[config.mk]
export PLATFORM = ihp-sg13g2
export DESIGN_NAME = serial_alu_sequencer
export DESIGN_NICKNAME = d
export VERILOG_FILES = /design/src/rtl/serial_alu_sequencer.sv
export SDC_FILE = /design/constraint.sdc
export NUM_CORES = 1
export LEC_CHECK = 0
export BUFFER_PORTS_ARGS = -buffer_cell sg13g2_buf_2
export CAP_MARGIN = 10
export CELL_PAD_IN_SITES_DETAIL_PLACEMENT = 1
export CELL_PAD_IN_SITES_GLOBAL_PLACEMENT = 2
export CORE_MARGIN = 20
export CORE_UTILIZATION = 34
export DETAILED_ROUTE_END_ITERATION = 8
export GPL_TIMING_DRIVEN = 0
export PLACE_DENSITY = 0.81
export SKIP_LAST_GASP = 1
export SLEW_MARGIN = 20
export SYNTH_ARGS = -nofsm -noshare
export SYNTH_HDL_FRONTEND = slang
export SYNTH_SLANG_ARGS = --single-unit
[constraint.sdc]
create_clock -name clk -period 1.1 [get_ports clk]
set_input_delay 0.055 -clock clk [delete_from_list [all_inputs] [get_ports clk]]
set_output_delay 0.055 -clock clk [all_outputs]
set_load 0.01 [all_outputs]
[src/rtl/serial_alu_sequencer.sv]
// Bit-serial AND/OR/ADD/SUB unit: operands latched on start, processed LSB-first one bit per clock.
// Latency: WIDTH edges from the accepting edge to done; one op every WIDTH+2 cycles back-to-back.
// Backpressure: start is sampled only in IDLE and never queued; busy/done tell the controller when to retry.
module serial_alu_sequencer #(
    parameter int WIDTH = 8
) (
    input  logic             clk,
    input  logic             rst,
    input  logic             start,
    input  logic [1:0]       op,
    input  logic [WIDTH-1:0] a,
    input  logic [WIDTH-1:0] b,
    output logic             busy,
    output logic             done,
    output logic [WIDTH-1:0] result,
    output logic             carry_out,
    output logic             overflow
);

    localparam int CW = $clog2(WIDTH + 1);
    localparam logic [CW-1:0] LAST_BIT = CW'(WIDTH - 1);

    localparam logic [1:0] OP_AND = 2'b00;
    localparam logic [1:0] OP_OR  = 2'b01;
    localparam logic [1:0] OP_ADD = 2'b10;
    localparam logic [1:0] OP_SUB = 2'b11;

    typedef enum logic [1:0] {
        ST_IDLE  = 2'd0,
        ST_SHIFT = 2'd1,
        ST_DONE  = 2'd2
    } state_t;

    state_t state, state_nxt;

    logic [WIDTH-1:0] a_sh;
    logic [WIDTH-1:0] b_sh;
    logic [WIDTH-1:0] res_sh;
    logic [WIDTH-1:0] res_shifted;
    logic [1:0]       op_q;
    logic [CW-1:0]    cnt;
    logic             carry;

    logic accept;
    logic last_step;
    logic b_eff;
    logic res_bit;
    logic carry_nxt;

    // ------------------------------------------------------------------
    // Control FSM
    // ------------------------------------------------------------------
    always_ff @(posedge clk) begin
        if (rst) begin
            state <= ST_IDLE;
        end else begin
            state <= state_nxt;
        end
    end

    always_comb begin
        state_nxt = state;
        accept    = 1'b0;
        last_step = 1'b0;
        case (state)
            ST_IDLE: begin
                if (start) begin
                    accept    = 1'b1;
                    state_nxt = ST_SHIFT;
                end
            end
            ST_SHIFT: begin
                if (cnt == LAST_BIT) begin
                    last_step = 1'b1;
                    state_nxt = ST_DONE;
                end
            end
            ST_DONE: begin
                state_nxt = ST_IDLE;
            end
            default: begin
                state_nxt = ST_IDLE;
            end
        endcase
    end

    assign busy = (state == ST_SHIFT);
    assign done = (state == ST_DONE);

    // ------------------------------------------------------------------
    // One-bit arithmetic slice; subtraction is a + ~b + 1 with carry seeded to 1
    // ------------------------------------------------------------------
    always_comb begin
        b_eff     = (op_q == OP_SUB) ? ~b_sh[0] : b_sh[0];
        res_bit   = 1'b0;
        carry_nxt = 1'b0;
        case (op_q)
            OP_AND: res_bit = a_sh[0] & b_sh[0];
            OP_OR:  res_bit = a_sh[0] | b_sh[0];
            default: begin
                res_bit   = a_sh[0] ^ b_eff ^ carry;
                carry_nxt = (a_sh[0] & b_eff) | (a_sh[0] & carry) | (b_eff & carry);
            end
        endcase
    end

    assign res_shifted = {res_bit, res_sh[WIDTH-1:1]};

    // ------------------------------------------------------------------
    // Datapath: operand shifters, result assembly, flags
    // ------------------------------------------------------------------
    always_ff @(posedge clk) begin
        if (rst) begin
            a_sh      <= '0;
            b_sh      <= '0;
            res_sh    <= '0;
            op_q      <= OP_AND;
            cnt       <= '0;
            carry     <= 1'b0;
            result    <= '0;
            carry_out <= 1'b0;
            overflow  <= 1'b0;
        end else if (accept) begin
            a_sh   <= a;
            b_sh   <= b;
            res_sh <= '0;
            op_q   <= op;
            cnt    <= '0;
            carry  <= (op == OP_SUB);
        end else if (state == ST_SHIFT) begin
            a_sh   <= a_sh >> 1;
            b_sh   <= b_sh >> 1;
            res_sh <= res_shifted;
            carry  <= carry_nxt;
            cnt    <= cnt + CW'(1);
            // Outputs only move on the final step so nothing partial is ever visible.
            if (last_step) begin
                result    <= res_shifted;
                carry_out <= carry_nxt;
                overflow  <= carry ^ carry_nxt;
            end
        end
    end

endmodule

==> results.md <==
- Status: finished clean
- Sequential share of power: 68.2%
- Critical path's top delay family: buffers and inverters
- Yosys warns: 1
- Int Power: 0.00263 W
- Root buffer cell: buf_4
- Non-Filler Instances: 337
- R2R cell count: 10
- Initial core utilization: 35.5%
- Total track usage: 5.04%
- Worst Setup End Kind: flip-flop
- Placement row count: 27
- Pwr/cell area: 625 mW/mm2
- Routed WL: 7780 um
- Hold Crit Endpoint: op_q[1]$_SDFFE_PP0P_
- H-tree levels: 3
- # nets final: 354
- Grt ovf: 0
- Initial drt markers: 50
- Post-Synthesis Cells: 225
- Final ANT Viol Nets: 0
- Mux share of post-synthesis cell area: 6.61%
- DR WL/cell: 23.1 um
- Synthesized cell area: 0.00384 mm2
- Max-slew headroom: 90.0%
- Vias: 1709
- Fillers: 745
- Total I/O pin count: 33
- Min-delay worst type: input pin to flip-flop
- Antenna cell count: 0
- Largest net degree at the start of global routing: 9
- Placed cells: 309
- Required @ worst endpoint: 1.22 ns
- Clk buf depth: 2
- I/O Buffers: 32
- Simple-gate share of the synthesized area: 24.5%
- Pleak: 358 nW
- Synthesized area per cell: 17.1 um2
- Unrepaired setup endpoints after global routing: yes
- 1st-pass router iterations: 4
- Buffers plus inverters on the worst setup path: 5
- Initial antenna violation count: 0
- Seq/Total Area, Yosys: 53.5%
- Critical Path Most Common Cell: buf_16
- Netlist cell types: 27
- Compound-Gate Fraction of Synth Area: 9.06%
- Hold Startpoint: op[1]
- Clock network fraction of design power: 21.3%
- FMAX: 915 MHz
- Max IR drop VDD: 0.00439 V
- Gr busiest metal: Metal2
- CTS tree: done
- Core ar.: 0.0108 mm2
- Crit path launch type: flip-flop
- Slowest stage delay, CP: 0.20 ns
- Crit-path cells: buf_1, nor2_2, and2_1, buf_8, buf_16, buf_16, buf_16, mux2_1, nor2_2, nor3_1
- CP Max Fanout: 8
- Die area: 0.0214 mm2
- Tap Cells: 0
- Die Span Y: 146 um
- First-pass GRT wire length: 12100 um
- Post-DP HPWL: 5820 um
- Sw Share: 17.5%
- Seq cells post-synth: 42
- Critical-path top delay cell: dfrbpq_2
- Final hold violation count: 0
- Clock latency on the worst-skew pair: 0.23 ns
- Global-route track usage on Metal3: 8.04%
- Max Cap Viol: 0
- Arrival @ worst endpoint: 1.21 ns
- Fin Setup TNS: 0 ns
- Setup-failing EPs final: 0
- Comb pwr share: 10.5%
- Switching pwr: 0.000558 W
- Flop2flop setup slack: 0.007 ns
- Largest family of logic cells by synthesized area: simple AND/OR/NAND/NOR gates
- Max-slew violation count: 0
- Reg2Reg Capture Point: b_sh[5]$_SDFFE_PP0P_
- Critical R2R Launch: state[1]$_SDFFE_PP0P_
- Measured slew at the worst slew-check pin: 0.251 ns
- Reg clk slew, reported paths: 0.05 ns
- Metal4 Use GR: 0%
- Area Overhead vs Synth: 32.6%
- Clock Sinks: 42
- XOR/XNOR Fraction of Synth Area: 2.27%
- Fraction of layout cells with a size suffix above 1: 27.3%
- Max-fanout violation count: 0
- Critical path class: flip-flop to flip-flop
- Metal2 Track Usage GR: 12.7%
- CTS Buf Count: 9
- Fin crit period: 1.09 ns
- Chip Width: 146 um
- Avg Vias per Cell: 5.07
- Clk_skew: 0.00553 ns
- Vias in the first global route: 1869
- DRC Markers: 0
- Period utilization: 99.4%
- Placer Congestion: 0.479
- Worst hold path depth: 3
cell usage in the layout (no fill, tap or decap), types with 4 or more instances in the layout:
cell type / count
nor2_2: 8
inv_1: 8
nand2_1: 24
dfrbpq_1: 40
buf_8: 7
mux2_1: 14
o21ai_1: 6
nor2_1: 34
and2_1: 4
buf_1: 19
buf_2: 35
a21oi_2: 8
a21oi_1: 16
or2_1: 4
nor3_1: 16
buf_4: 9
nand2_2: 15
tiehi: 42
buf_16: 5
cell type report:
class | count | area [um2] | share of cell area (%)
inverter | 3 | 21.8 | 0.427
multi-input combinational | 168 | 1680 | 33.0
clock inverter | 6 | 32.7 | 0.641
sequential | 42 | 2060 | 40.4
buffer | 10 | 160 | 3.13
timing repair buffer | 57 | 704 | 13.8
tie | 42 | 305 | 5.98
clock buffer | 9 | 131 | 2.56
metal layers:
layer	vias up	wire length (um)
Metal1	961	-
Metal2	742	4440
Metal3	6	3320
Metal4	0	25
Metal5	-	0
synthesized netlist by cell type:
cell type,number,share of area (%)
inv_4,1,0.28
inv_1,2,0.28
a21oi_1,16,3.8
nor2b_1,2,0.47
or2_1,5,1.2
nand4_1,1,0.28
buf_8,2,1.2
nand2_2,8,2.3
nor2_1,41,7.7
nand2_1,31,5.9
o21ai_1,6,1.4
a21oi_2,8,3.0
nor2_2,1,0.28
and2_1,4,0.94
mux2_1,14,6.6
nand3_1,3,0.71
tiehi,1,0.19
nor3_1,16,3.8
buf_1,7,1.3
buf_4,2,0.76
nand2b_2,1,0.38
nand3b_1,1,0.33
xor2_1,3,1.1
nand2b_1,1,0.24
dfrbpq_1,42,54
a22oi_1,3,0.85
xnor2_1,3,1.1
tightest hold or removal path, delay by kind of cell:
kind | cells | cell delay, ns
AO/OA/AOI/OAI | 1 | 0.05
AND/OR/NAND/NOR | 1 | 0.04
buffers and inverters | 1 | 0.07
through the flow:
step	util, %	setup slack [ns]	hold WS (ns)	power [W]	cell area (um2)
2_1_floorplan	-	0.0767	0.161	0.00237	4140
3_3_place_gp	40.9	-0.0792	0.249	0.00245	4430
3_5_place_dp	41.7	-0.460	0.253	0.00247	4510
4_1_cts	45.5	-0.00684	0.00434	0.00318	4920
5_1_grt	47.1	-0.0518	0.00701	0.00331	5100
6_report	47.1	0.00698	0.0166	0.00319	5100
cells by family after synthesis:
logic type / count (synthesis)
AOI/OAI and AO/OA: 33
and+or+nand+nor: 115
buffers and inverters: 14
DFF: 42
xor gates and xnor gates: 6
other: 1
muxes: 14
how the worst max path moves through the flow:
stage | startpoint | endpoint | slack, ns | cells past startpoint
after floorplan | state[1]$_SDFFE_PP0P_ | carry_out$_SDFFE_PP0P_ | 0.08 | 7
after global placement | state[1]$_SDFFE_PP0P_ | result[3]$_SDFFE_PP0P_ | -0.08 | 7
after CTS | state[1]$_SDFFE_PP0P_ | result[5]$_SDFFE_PP0P_ | -0.007 | 8
after detailed placement | state[1]$_SDFFE_PP0P_ | a_sh[2]$_SDFFE_PP0P_ | -0.46 | 9
final | state[1]$_SDFFE_PP0P_ | b_sh[5]$_SDFFE_PP0P_ | 0.007 | 10
after global routing | state[1]$_SDFFE_PP0P_ | res_sh[7]$_SDFFE_PP0P_ | -0.05 | 7
state kept, by name, summed over array words and instances (netlist names), 2 cells and up:
register and flops:
b_sh 8, op_q 2, state 2, cnt 4, res_sh 7, a_sh 8, result 8
power by group through the flow:
stage / clock (W) / combinational, W / sequential, W
final: 0.000678 / 0.000334 / 0.00217
after global routing: 0.000761 / 0.000372 / 0.00217
after CTS: 0.000708 / 0.000299 / 0.00217
after detailed placement: 0 / 0.000271 / 0.00220
after global placement: 0 / 0.000256 / 0.00220
after floorplan: 0 / 0.000186 / 0.00219
repair_timing:
item                                    CTS  global route
hold endpoints to repair                  0             1
pin swaps                                12             7
hold buffers                              0             1
endpoints found under the setup margin   31            27
gates resized for setup                  28            15
setup buffers                             8             5
(Power assumes the default switching activity.)
